**src/rtl/pipe_skid_stage.sv**
```systemverilog
// rtl/pipe_skid_stage.sv - valid/ready pipeline stage with one-entry skid buffer and flush
// Optional stall counter enabled by defining PIPE_SKID_PERF_EN.
module pipe_skid_stage #(
    parameter int unsigned           WIDTH      = 64,
    parameter logic [WIDTH-1:0]      BUBBLE_VAL = '0,
    parameter int unsigned           CNT_W      = 32
) (
    input  logic             clk,
    input  logic             reset,
    input  logic             flush,
    input  logic             in_valid,
    output logic             in_ready,
    input  logic [WIDTH-1:0] in_data,
    output logic             out_valid,
    input  logic             out_ready,
`ifdef PIPE_SKID_PERF_EN
    output logic [CNT_W-1:0] stall_cnt,
`endif
    output logic [WIDTH-1:0] out_data
);

    if (WIDTH < 1 || WIDTH > 256 || CNT_W < 1) begin : g_param_check
        $error("pipe_skid_stage: WIDTH must be 1..256 and CNT_W at least 1");
    end

    typedef enum logic [1:0] {
        ST_EMPTY = 2'b00,
        ST_FULL  = 2'b01,
        ST_SKID  = 2'b10
    } state_t;

    state_t           state_q, state_d;
    logic [WIDTH-1:0] main_q, main_d;
    logic [WIDTH-1:0] skid_q, skid_d;

    logic in_fire;
    logic out_fire;

    // Handshake outputs decode only from registered state, so neither depends on any input.
    assign out_valid = (state_q == ST_FULL) || (state_q == ST_SKID);
    assign in_ready  = (state_q == ST_EMPTY) || (state_q == ST_FULL);
    assign out_data  = main_q;

    assign in_fire  = in_valid & in_ready;
    assign out_fire = out_valid & out_ready;

    always_comb begin
        state_d = state_q;
        main_d  = main_q;
        skid_d  = skid_q;
        if (flush) begin
            // A concurrent in_fire is swallowed; a concurrent out_fire has already been seen downstream.
            state_d = ST_EMPTY;
            main_d  = BUBBLE_VAL;
            skid_d  = BUBBLE_VAL;
        end else begin
            case (state_q)
                ST_EMPTY: begin
                    if (in_fire) begin
                        state_d = ST_FULL;
                        main_d  = in_data;
                    end
                end
                ST_FULL: begin
                    if (in_fire && out_fire) begin
                        main_d = in_data;
                    end else if (out_fire) begin
                        state_d = ST_EMPTY;
                    end else if (in_fire) begin
                        state_d = ST_SKID;
                        skid_d  = in_data;
                    end
                end
                ST_SKID: begin
                    if (out_fire) begin
                        state_d = ST_FULL;
                        main_d  = skid_q;
                        skid_d  = BUBBLE_VAL;
                    end
                end
                default: begin
                    state_d = ST_EMPTY;
                    main_d  = BUBBLE_VAL;
                    skid_d  = BUBBLE_VAL;
                end
            endcase
        end
    end

    always_ff @(posedge clk or negedge reset) begin
        if (!reset) begin
            state_q <= ST_EMPTY;
            main_q  <= BUBBLE_VAL;
            skid_q  <= BUBBLE_VAL;
        end else begin
            state_q <= state_d;
            main_q  <= main_d;
            skid_q  <= skid_d;
        end
    end

`ifdef PIPE_SKID_PERF_EN
    logic [CNT_W-1:0] stall_cnt_q;

    // Saturating; only reset clears it so flushes do not hide stall history.
    always_ff @(posedge clk or negedge reset) begin
        if (!reset) begin
            stall_cnt_q <= '0;
        end else if (out_valid && !out_ready && !(&stall_cnt_q)) begin
            stall_cnt_q <= stall_cnt_q + 1'b1;
        end
    end

    assign stall_cnt = stall_cnt_q;
`endif

endmodule

```
**config.mk**
```make
export PLATFORM = ihp-sg13g2
export DESIGN_NAME = pipe_skid_stage
export DESIGN_NICKNAME = d
export VERILOG_FILES = /design/src/rtl/pipe_skid_stage.sv
export SDC_FILE = /design/constraint.sdc
export NUM_CORES = 1
export LEC_CHECK = 0
export BUFFER_PORTS_ARGS = -buffer_cell sg13g2_buf_4
export CAP_MARGIN = 20
export CORE_MARGIN = 25
export CORE_UTILIZATION = 51
export DETAILED_ROUTE_END_ITERATION = 12
export HOLD_SLACK_MARGIN = 0.1
export PLACE_DENSITY = 0.79
export SYNTH_ARGS = -nofsm -noshare
export SYNTH_HDL_FRONTEND = slang
export SYNTH_SLANG_ARGS = --single-unit
```
**constraint.sdc**
```tcl
create_clock -name clk -period 0.9 [get_ports clk]
set_input_delay 0.045 -clock clk [delete_from_list [all_inputs] [get_ports clk]]
set_output_delay 0.045 -clock clk [all_outputs]
set_load 0.01 [all_outputs]
```
==> results by group, run 1 <==
Detailed routing
  – DR pass1 iterations: 5
  – Drt wl/cell: 30.6 µm
  – Via count: about 5200
  – DRC viols: 0
  – Detailed router's first-iteration violation count: roughly 420
  – Drt via density: just under 6
  – Final ANT Viol Nets: 0
  – Final wirelength: 27600 µm

Layout
  – ANT cells: 0
  – Final layout net count: slightly below 1000
  – Highest-count cells in the layout ignoring fill and taps: buf_4 (141), mux2_1 (128), dfrbpq_1 (128), buf_8 (74), dlygate4sd3_1 (69)
  – Area grow syn2layout: 47.5%
  – Multi-input logic area: 4150 µm²
  – Most common cell after layout, fill and taps aside: buf_4
  – Fraction of layout cells with a size suffix above 1: 0.304
  – Register area: ~6400 µm²
  – Fill cells: 797

Logic synthesis
  – Post-synthesis simple-gate area fraction: 0.0964
  – Compound-Gate Fraction of Synth Area: 0.0540
  – Mean post-synth cell area: roughly 21 µm²
  – Xor and xnor area share after synthesis: 0
  – Multiplexer share of the synthesized area: 0.192
  – Register bit total from synthesis: 130
  – Main combinational cell family by area after synthesis: multiplexers
  – YS warnings: 1
  – Synth unique cells: 24
  – Mapped Nets: about 640
  – Mapped Area: 12100 µm²
  – Seq/Total Area, Yosys: 0.526
  – Post-Syn Instances: 572

Critical path
  – Worst path most repeated cell: buf_8
  – Setup slack, reg-to-reg: -0.19 ns
  – CP cell instances: buf_8, inv_8, o21ai_1, a21oi_2, buf_8, buf_16, mux2_1
  – CP endpoint: skid_q[5]$_DFFE_PN0P_
  – Cells on worst reg2reg path: 7
  – Crit path DAT: around 1.3 ns
  – CP startpoint kind: flip-flop
  – Crit path max-delay cell type: dfrbpq_2
  – R2r endpoint: skid_q[5]$_DFFE_PN0P_
  – Critical path class: reg -> reg
  – Worst endpoint required time: 1.14 ns
  – Largest stage delay, worst path: 0.21 ns
  – RR Startpoint: state_q[1]$_DFFE_PN0P_
  – CP bufs+invs: 4
  – Critical Path Stages: 7
  – Crit path from: state_q[1]$_DFFE_PN0P_
  – Crit end category: flip-flop
  – Crit Path Max Fanout: 8
  – Worst path top cell family by delay: buffers and inverters

Power
  – Power per cell area: a little over 1000 nW/µm²
  – Total Power: between 0.015 and 0.02 W
  – P_leak: 562 nW
  – Worst VDD drop: 0.0265 V

CTS
  – Root Buffer: buf_8
  – Total clock buffers created by CTS: 49
  – Longest Clk Path Bufs: 3
  – Clock slew at reported path FFs: 0.02 ns
  – Worst-Skew Late Latency: 0.37 ns
  – Clock H-tree levels: 5
  – CTS tree: built
  – Clock sinks: 130

Timing
  – Final WS setup: -0.187 ns
  – Final Max Tran Viols: 0
  – Period Utilization, post-route: 1.21
  – Max Freq: 920 MHz
  – Final setup viols: 130
  – Layout Skew: 0.00716 ns
  – Fin. Hold Viols: 0
  – Worst-margin pin slew: 0.228 ns
  – Post-route minimum period: 1.09 ns
  – Max-fanout violation count: 1
  – Hold_ws: 0.148 ns
  – Slew margin rel.: 0.909
  – RSZ-0062 raised after global routing: yes

Floorplanning
  – Die H: ~200 µm
  – Core area: 23200 µm²
  – Io pins: 135
  – Initial Util: 0.523
  – Die outline width: 204 µm
  – Core Rows: 40
  – Die Area: 41600 µm²
  – # Taps: 0

GRT
  – Vias in the first global route: between 5000 and 6000
  – Pin count of the biggest net entering global routing: 17
  – Initial antenna violation count: 0
  – All-layer global routing usage: 0.0890
  – Aggregate global routing overflow: 0
  – First-pass GRT wire length: about 42000 µm

Hold path
  – Worst Hold Class: in -> reg

Placed design
  – Final RePlAce weighted congestion: 0.532
  – IO buf count: 134
  – Detail Placement HPWL: 18500 µm

Outcome
  – Failing checks: fanout limit, setup timing
  – Status: finished, violations left

Job
  – Max-cap violations: 0
## cells in the mapped netlist
master	count	area share
a21o_1	1	0.0010
a21oi_1	3	0.0022
a21oi_2	1	0.0012
and2_1	64	0.048
and2_2	1	0.00090
buf_16	20	0.075
buf_2	6	0.0045
buf_4	1	0.0012
buf_8	10	0.019
dfrbpq_1	130	0.53
inv_1	65	0.029
inv_4	2	0.0018
mux2_1	128	0.19
nand2_1	64	0.038
nand2b_2	1	0.0012
nand3_1	1	0.00075
nand3b_1	1	0.0010
nor2_1	1	0.00060
nor2_2	1	0.00090
nor2b_2	1	0.0010
nor3_1	1	0.00075
nor3_2	1	0.0013
o21ai_1	66	0.049
or2_1	2	0.0015
## report_power, final
group | switching [W] | internal [W]
clock | 0.00217 | 0.00528
sequential | 0.000154 | 0.00829
combinational | 0.000727 | 0.00132
total | 0.00305 | 0.0149
## registers in the layout, indices dropped and copies added, names as in the netlist
name	count
out_data	64
state_q	2
skid_q	64
## worst register-to-register path: cells and delay by family (launching register included)
kind	cells	stage delay [ns]
flops	1	0.21
mux	1	0.17
compound gates	2	0.21
buf+inv	4	0.37
## stage by stage
step / area, µm² / util / worst slack (ns) / TNS [ns] / std cells
after floorplan: 12100 / - / -0.0165 / -1.80 / 572
after global placement: 14300 / 0.619 / -0.163 / -11.73 / 764
after detailed placement: 14300 / 0.619 / -0.221 / -17.37 / 765
after CTS: 17700 / 0.763 / -0.157 / -14.71 / 902
after global routing: 17900 / 0.771 / -0.241 / -25.44 / 902
final: 17900 / 0.771 / -0.187 / -19.15 / 902
## timing repair
action	CTS	global route
setup buffers	16	6
setup endpoints to repair	129	130
gates resized for setup	40	16
hold endpoints to repair	154	0
hold buffers	69	0
pin swaps	7	4
## routing by layer
layer | track usage | routed length (µm) | up-vias | part of all wire
Metal1 | - | - | 2640 | -
Metal4 | 0.00422 | 1090 | 2 | 0.039
Metal2 | 0.238 | 15600 | 2449 | 0.56
Metal3 | 0.126 | 11000 | 146 | 0.40
Metal5 | 0 | 4 | - | 0.00014
## area by class of cell
class,instances,share of cell area
clock buffer,50,0.0847
clock inverter,2,0.000610
inverter,67,0.0214
multi-input combinational,338,0.232
sequential,130,0.357
timing repair buffer,315,0.304
## worst min path at each step
stage | startpoint | slack (ns) | to | cells past startpoint
floorplan | out_ready | 0.10 | state_q[1]$_DFFE_PN0P_ | 1
global placement | out_ready | 0.20 | state_q[1]$_DFFE_PN0P_ | 2
detailed placement | out_ready | 0.21 | state_q[1]$_DFFE_PN0P_ | 2
CTS | flush | 0.12 | out_data[12]$_DFFE_PN0P_ | 6
global route | flush | 0.16 | out_data[12]$_DFFE_PN0P_ | 6
finish | flush | 0.15 | out_data[12]$_DFFE_PN0P_ | 6
## cells by family (layout without fill, tap and decap cells)
logic type / Yosys count / in the layout
AOI/OAI and AO/OA: 71 / 71
buffers and inverters: 104 / 434
DFF: 130 / 130
muxes: 128 / 128
and+or+nand+nor: 139 / 139
Power figures use the tool's default switching activity.
==> inputs of run 2 (changes only) <==
BUFFER_PORTS_ARGS = -buffer_cell sg13g2_buf_2   (was -buffer_cell sg13g2_buf_4)
==> results by group, run 2 (same netlist as run 1, synthesis figures left out) <==
Critical path
  – RR Startpoint: state_q[1]$_DFFE_PN0P_ (unchanged)
  – Worst endpoint required time: 1.14 ns (about the same)
  – Cells on worst reg2reg path: 6 (was 7)
  – Setup slack, reg-to-reg: -0.21 ns (was -0.19 ns)
  – Crit path DAT: 1.36 ns (was 1.33 ns)
  – R2r endpoint: out_data[56]$_DFFE_PN0P_ (was skid_q[5]$_DFFE_PN0P_)
  – Critical path class: reg -> reg (unchanged)
  – Crit end category: flip-flop (unchanged)
  – Crit path from: state_q[1]$_DFFE_PN0P_ (unchanged)
  – CP startpoint kind: flip-flop (unchanged)
  – Crit Path Max Fanout: 8 (unchanged)

Outcome
  – Failing checks: fanout limit, setup timing (unchanged)
  – Status: finished, violations left (unchanged)

Power
  – Clock power share: 0.420 (was 0.415)
  – Net Switching: 0.00302 W (was 0.00305 W)
  – Worst VDD drop: 0.0274 V (was 0.0265 V)
  – Sw Ratio: 0.171 (was 0.170)
  – Seq pwr share: 0.476 (was 0.470)
  – Combinational Power Share: 0.103 (was 0.114)
  – Internal power: 0.0147 W (was 0.0149 W)
  – P_leak: 586 nW (was 562 nW)
  – Power per cell area: 1050 nW/µm² (was 1010 nW/µm²)

Detailed routing
  – Final wirelength: 27600 µm (about the same)
  – Routed length on Metal3: 11200 µm (was 11000 µm)
  – Final ANT Viol Nets: 0 (unchanged)
  – Metal2 wire length: 15300 µm (was 15600 µm)
  – Drt wl/cell: 30.5 µm (was 30.6 µm)
  – Via count: 5308 (was 5237)
  – Detailed router's first-iteration violation count: 384 (was 423)
  – Metal4 routed WL: 1120 µm (was 1090 µm)
  – Drt via density: 5.85 (was 5.81)
  – DR pass1 iterations: 4 (was 5)
  – DRC viols: 0 (unchanged)

GRT
  – Pin count of the biggest net entering global routing: 17 (unchanged)
  – Aggregate global routing overflow: 0 (unchanged)
  – Vias in the first global route: 5628 (was 5640)
  – Initial antenna violation count: 0 (unchanged)
  – Routing usage on Metal3: 0.126 (about the same)
  – Grt Metal2 use: 0.226 (was 0.238)
  – First-pass GRT wire length: 40900 µm (was 41800 µm)
  – All-layer global routing usage: 0.0864 (was 0.0890)
  – GR peak layer: Metal2 (unchanged)
  – GRT Metal4 Usage: 0.00517 (was 0.00422)

Floorplanning
  – Core area: 23200 µm² (unchanged)
  – Io pins: 135 (unchanged)
  – Die outline width: 204 µm (unchanged)
  – Initial Util: 0.523 (unchanged)
  – Die Area: 41600 µm² (unchanged)
  – Core Rows: 40 (unchanged)
  – # Taps: 0 (unchanged)
  – Die H: 204 µm (unchanged)

Timing
  – Layout Skew: 0.00856 ns (was 0.00716 ns)
  – Max Freq: 899 MHz (was 920 MHz)
  – Worst-margin pin slew: 0.274 ns (was 0.228 ns)
  – Post-route minimum period: 1.11 ns (was 1.09 ns)
  – Fin. Hold Viols: 0 (unchanged)
  – Final WS setup: -0.212 ns (was -0.187 ns)
  – Period Utilization, post-route: 1.24 (was 1.21)
  – Slew margin rel.: 0.891 (was 0.909)
  – RSZ-0062 raised after global routing: yes (unchanged)
  – Max-fanout violation count: 1 (unchanged)
  – Final Max Tran Viols: 0 (unchanged)
  – Final setup viols: 129 (was 130)

Placed design
  – Placed Instances: 771 (was 765)
  – IO buf count: 134 (unchanged)
  – Detail Placement HPWL: 18900 µm (was 18500 µm)
  – Worst slack, placed: -0.293 ns (was -0.221 ns)
  – Final RePlAce weighted congestion: 0.530 (was 0.532)

Layout
  – Final layout net count: 975 (was 970)
  – Post-Layout Cell Count: 907 (was 902)
  – Highest-count cells in the layout ignoring fill and taps: buf_2 (153), mux2_1 (128), dfrbpq_1 (128), dlygate4sd3_1 (68), inv_1 (67) (was buf_4 (141), mux2_1 (128), dfrbpq_1 (128), buf_8 (74), dlygate4sd3_1 (69))
  – Fraction of layout cells with a size suffix above 1: 0.303 (was 0.304)
  – ANT cells: 0 (unchanged)
  – Most common cell after layout, fill and taps aside: buf_2 (was buf_4)
  – Area grow syn2layout: 39.7% (was 47.5%)

CTS
  – Clock slew at reported path FFs: 0.03 ns (was 0.02 ns)
  – CTS tree: built (unchanged)
  – Total clock buffers created by CTS: 49 (unchanged)
  – Worst-Skew Late Latency: 0.37 ns (about the same)
  – Root Buffer: buf_8 (unchanged)
  – Longest Clk Path Bufs: 3 (unchanged)
  – Clock H-tree levels: 5 (unchanged)
  – Clock sinks: 130 (unchanged)

Hold path
  – Hold Path Cell Cnt: 5 (was 6)
  – Worst Hold Class: in -> reg (unchanged)
  – Min-Delay Startpoint: flush (unchanged)
  – Hold endpoint: out_data[3]$_DFFE_PN0P_ (was out_data[12]$_DFFE_PN0P_)

Job
  – Max-cap violations: 0 (unchanged)
-- run 2: worst max-delay path by stage --
stage                                     endpoint  slack, ns  cells after the start
after detailed placement   out_data[1]$_DFFE_PN0P_      -0.29                      7
after floorplan            out_data[0]$_DFFE_PN0P_      -0.02                      7
after global routing      out_data[56]$_DFFE_PN0P_      -0.25                      6
after CTS                                out_valid      -0.13                      5
final                     out_data[56]$_DFFE_PN0P_      -0.21                      6
after global placement    out_data[49]$_DFFE_PN0P_      -0.10                      6
-- run 2: cell type report --
| type | instances | area (µm²) |
|---|---|---|
| Fill cell | 895 | 6250 |
| Sequential cell | 130 | 6370 |
| Clock inverter | 2 | 10.9 |
| Clock buffer | 50 | 1510 |
| Inverter | 67 | 376 |
| Multi-Input combinational cell | 338 | 4170 |
| Timing Repair Buffer | 320 | 4460 |
-- run 2: power by group through the flow --
stage                     registers, W  logic, W  clock network (W)
final                          0.00843   0.00183            0.00744
after global routing           0.00845   0.00195            0.00780
after CTS                      0.00843   0.00173            0.00747
after detailed placement       0.00848   0.00144                  0
after global placement         0.00847   0.00140                  0
after floorplan                0.00849  0.000818                  0
-- run 2: worst max-delay path: stages, from the launching register on --
cell	delay [ns]
dfrbpq_2	0.22
nor2_2	0.08
buf_1	0.09
a21oi_2	0.12
buf_4	0.18
buf_8	0.11
mux2_1	0.19
-- run 2: repair_timing --
action                                  4_1_cts  5_1_grt
gates resized for setup                      28       26
hold endpoints to repair                    139        0
hold buffers                                 68        0
endpoints found under the setup margin      129      130
pin swaps                                     6        7
setup buffers                                11       11
-- run 2: metal layers --
metal	vias up	part of all wire
Metal3	158	0.40
Metal4	3	0.041
Metal5	-	0.00098
Metal2	2502	0.55
Metal1	2645	-
-- run 2: per-stage QoR --
stage | TNS, ns | util | hold slack (ns) | total power, W | cell area [µm²]
after global placement | -8.53 | 0.582 | 0.255 | 0.00987 | 13500
after CTS | -12.42 | 0.714 | 0.134 | 0.0176 | 16500
final | -17.37 | 0.730 | 0.208 | 0.0177 | 16900
after floorplan | -1.80 | - | 0.103 | 0.00931 | 12100
after detailed placement | -13.89 | 0.582 | 0.260 | 0.00992 | 13500
after global routing | -24.79 | 0.730 | 0.194 | 0.0182 | 16900
==> inputs of run 3 (changes only) <==
clock period = 1 ns   (was 0.9 ns; I/O delays follow)
==> results by group, run 3 (same netlist as run 1, synthesis figures left out) <==
Outcome
  – Status: finished, violations left (unchanged)
  – Failing checks: fanout limit, setup timing (unchanged)

Power
  – Worst VDD drop: 0.0100 V (was 0.0274 V)
  – P_leak: 590 nW (was 586 nW)
  – Power per cell area: 935 nW/µm² (was 1050 nW/µm²)

GRT
  – Vias in the first global route: 5417 (was 5628)
  – Aggregate global routing overflow: 0 (unchanged)
  – All-layer global routing usage: 0.0818 (was 0.0864)
  – Pin count of the biggest net entering global routing: 17 (unchanged)
  – Initial antenna violation count: 0 (unchanged)
  – First-pass GRT wire length: 38800 µm (was 40900 µm)

Critical path
  – Critical path class: reg -> reg (unchanged)
  – CP startpoint kind: flip-flop (unchanged)
  – Worst path top cell family by delay: buffers and inverters (unchanged)
  – CP bufs+invs: 5 (was 3)
  – Crit path DAT: 1.40 ns (was 1.36 ns)
  – Setup slack, reg-to-reg: -0.15 ns (was -0.21 ns)
  – CP cell instances: inv_4, o21ai_1, a21oi_2, buf_8, buf_16, buf_1, buf_8, mux2_1 (was nor2_2, buf_1, a21oi_2, buf_4, buf_8, mux2_1)
  – Worst path most repeated cell: buf_8
  – Crit Path Max Fanout: 6 (was 8)
  – Crit end category: flip-flop (unchanged)
  – Worst endpoint required time: 1.25 ns (was 1.14 ns)
  – Largest stage delay, worst path: 0.22 ns (about the same)
  – Crit path max-delay cell type: dfrbpq_2 (unchanged)

Timing
  – Period Utilization, post-route: 1.15 (was 1.24)
  – Final WS setup: -0.149 ns (was -0.212 ns)
  – Layout Skew: 0.00794 ns (was 0.00856 ns)
  – Hold_ws: 0.253 ns (was 0.208 ns)
  – Final setup viols: 97 (was 129)
  – Fin. Hold Viols: 0 (unchanged)
  – Worst-margin pin slew: 0.231 ns (was 0.274 ns)
  – Max-fanout violation count: 1 (unchanged)
  – Slew margin rel.: 0.908 (was 0.891)
  – Final Max Tran Viols: 0 (unchanged)
  – Max Freq: 871 MHz (was 899 MHz)
  – Post-route minimum period: 1.15 ns (was 1.11 ns)
  – RSZ-0062 raised after global routing: yes (unchanged)
  – Setup TNS Final: -4.57 ns (was -17.37 ns)

Detailed routing
  – Drt via density: 5.72 (was 5.85)
  – DRC viols: 0 (unchanged)
  – Drt wl/cell: 29.3 µm (was 30.5 µm)
  – Detailed router's first-iteration violation count: 393 (was 384)
  – Final wirelength: 26600 µm (was 27600 µm)
  – Final ANT Viol Nets: 0 (unchanged)
  – DR pass1 iterations: 4 (unchanged)
  – Via count: 5192 (was 5308)

Placed design
  – Worst slack, placed: -0.0752 ns (was -0.293 ns)
  – Detail Placement HPWL: 18100 µm (was 18900 µm)
  – IO buf count: 134 (unchanged)
  – Final RePlAce weighted congestion: 0.547 (was 0.530)

Layout
  – Most common cell after layout, fill and taps aside: buf_2 (unchanged)
  – Register area: 6370 µm² (unchanged)
  – Highest-count cells in the layout ignoring fill and taps: buf_2 (152), mux2_1 (128), dfrbpq_1 (128), buf_8 (75), dlygate4sd3_1 (68) (was buf_2 (153), mux2_1 (128), dfrbpq_1 (128), dlygate4sd3_1 (68), inv_1 (67))
  – ANT cells: 0 (unchanged)
  – Fraction of layout cells with a size suffix above 1: 0.308 (was 0.303)
  – Core Util, Final: 0.735 (was 0.730)
  – Area grow syn2layout: 40.7% (was 39.7%)
  – Multi-input logic area: 4150 µm² (was 4170 µm²)
  – Fill cells: 859 (was 895)
  – Final layout net count: 976 (was 975)

CTS
  – Total clock buffers created by CTS: 49 (unchanged)
  – Worst-Skew Late Latency: 0.37 ns (about the same)
  – CTS tree: built (unchanged)
  – Root Buffer: buf_8 (unchanged)
  – Clock sinks: 130 (unchanged)
  – Clock H-tree levels: 5 (unchanged)
  – Clock slew at reported path FFs: 0.02 ns (was 0.03 ns)
  – Longest Clk Path Bufs: 3 (unchanged)

Floorplanning
  – Core area: 23200 µm² (unchanged)
  – # Taps: 0 (unchanged)
  – Die outline width: 204 µm (unchanged)
  – Io pins: 135 (unchanged)
  – Die Area: 41600 µm² (unchanged)
  – Initial Util: 0.523 (unchanged)
  – Die H: 204 µm (unchanged)
  – Core Rows: 40 (unchanged)

Hold path
  – Worst Hold Class: in -> reg (unchanged)

Job
  – Max-cap violations: 0 (unchanged)
-- run 3: cell types whose count changed in the layout (fill, tap and decap cells not counted), moves of 3 or more --
cell    before  now
buf_1       42   35
buf_16      36   33
buf_8       56   75
buf_4       15    7
-- run 3: area by class of cell --
class                   count  area share
flip-flops and latches    130       0.374
repair buffers            321       0.271
multi-input cells         338       0.244
clock buffers              49      0.0884
inverters                  67      0.0221
clock inverters             2    0.000640
-- run 3: where the power goes --
part,switching [W],internal [W]
combinational,0.000638,0.00102
clock,0.00193,0.00474
sequential,0.000123,0.00746
-- run 3: timing repair --
item                                    4_1_cts  5_1_grt
pin swaps                                     5       33
endpoints found under the hold margin       144        0
resized for setup                            35       47
endpoints found under the setup margin      115      124
setup buffers                                10       10
hold buffers                                 68        0
-- run 3: per-stage QoR --
| stage | instances | power [W] | area [µm²] |
|---|---|---|---|
| 4_1_cts | 898 | 0.0158 | 16500 |
| 5_1_grt | 907 | 0.0163 | 17000 |
| 3_5_place_dp | 770 | 0.00888 | 13400 |
| 2_1_floorplan | 572 | 0.00838 | 12100 |
| 3_3_place_gp | 770 | 0.00884 | 13400 |
| 6_report | 907 | 0.0159 | 17000 |
-- run 3: worst paths after layout --
check / from / endpoint / cells after the start
min in group asynchronous: reset / skid_q[62]$_DFFE_PN0P_ / 3
setup reg to reg: state_q[0]$_DFFE_PN0P_ / out_data[17]$_DFFE_PN0P_ / 8
hold / removal: flush / state_q[0]$_DFFE_PN0P_ / 3
setup / recovery: state_q[0]$_DFFE_PN0P_ / out_data[17]$_DFFE_PN0P_ / 8
max in group asynchronous: reset / skid_q[3]$_DFFE_PN0P_ / 5
hold reg to reg: out_data[15]$_DFFE_PN0P_ / out_data[15]$_DFFE_PN0P_ / 1
-- run 3: worst reg2reg max path: stages (launching register included) --
cell	delay [ns]
dfrbpq_2	0.22
inv_4	0.03
o21ai_1	0.16
a21oi_2	0.15
buf_8	0.11
buf_16	0.08
buf_1	0.08
buf_8	0.08
mux2_1	0.12
-- run 3: layer usage --
metal | wire length (µm) | share of wire | track usage | vias up
Metal4 | 786 | 0.030 | 0.00285 | 0
Metal1 | - | - | - | 2647
Metal2 | 15200 | 0.57 | 0.214 | 2409
Metal5 | 0 | 0 | 0 | -
Metal3 | 10600 | 0.40 | 0.121 | 136
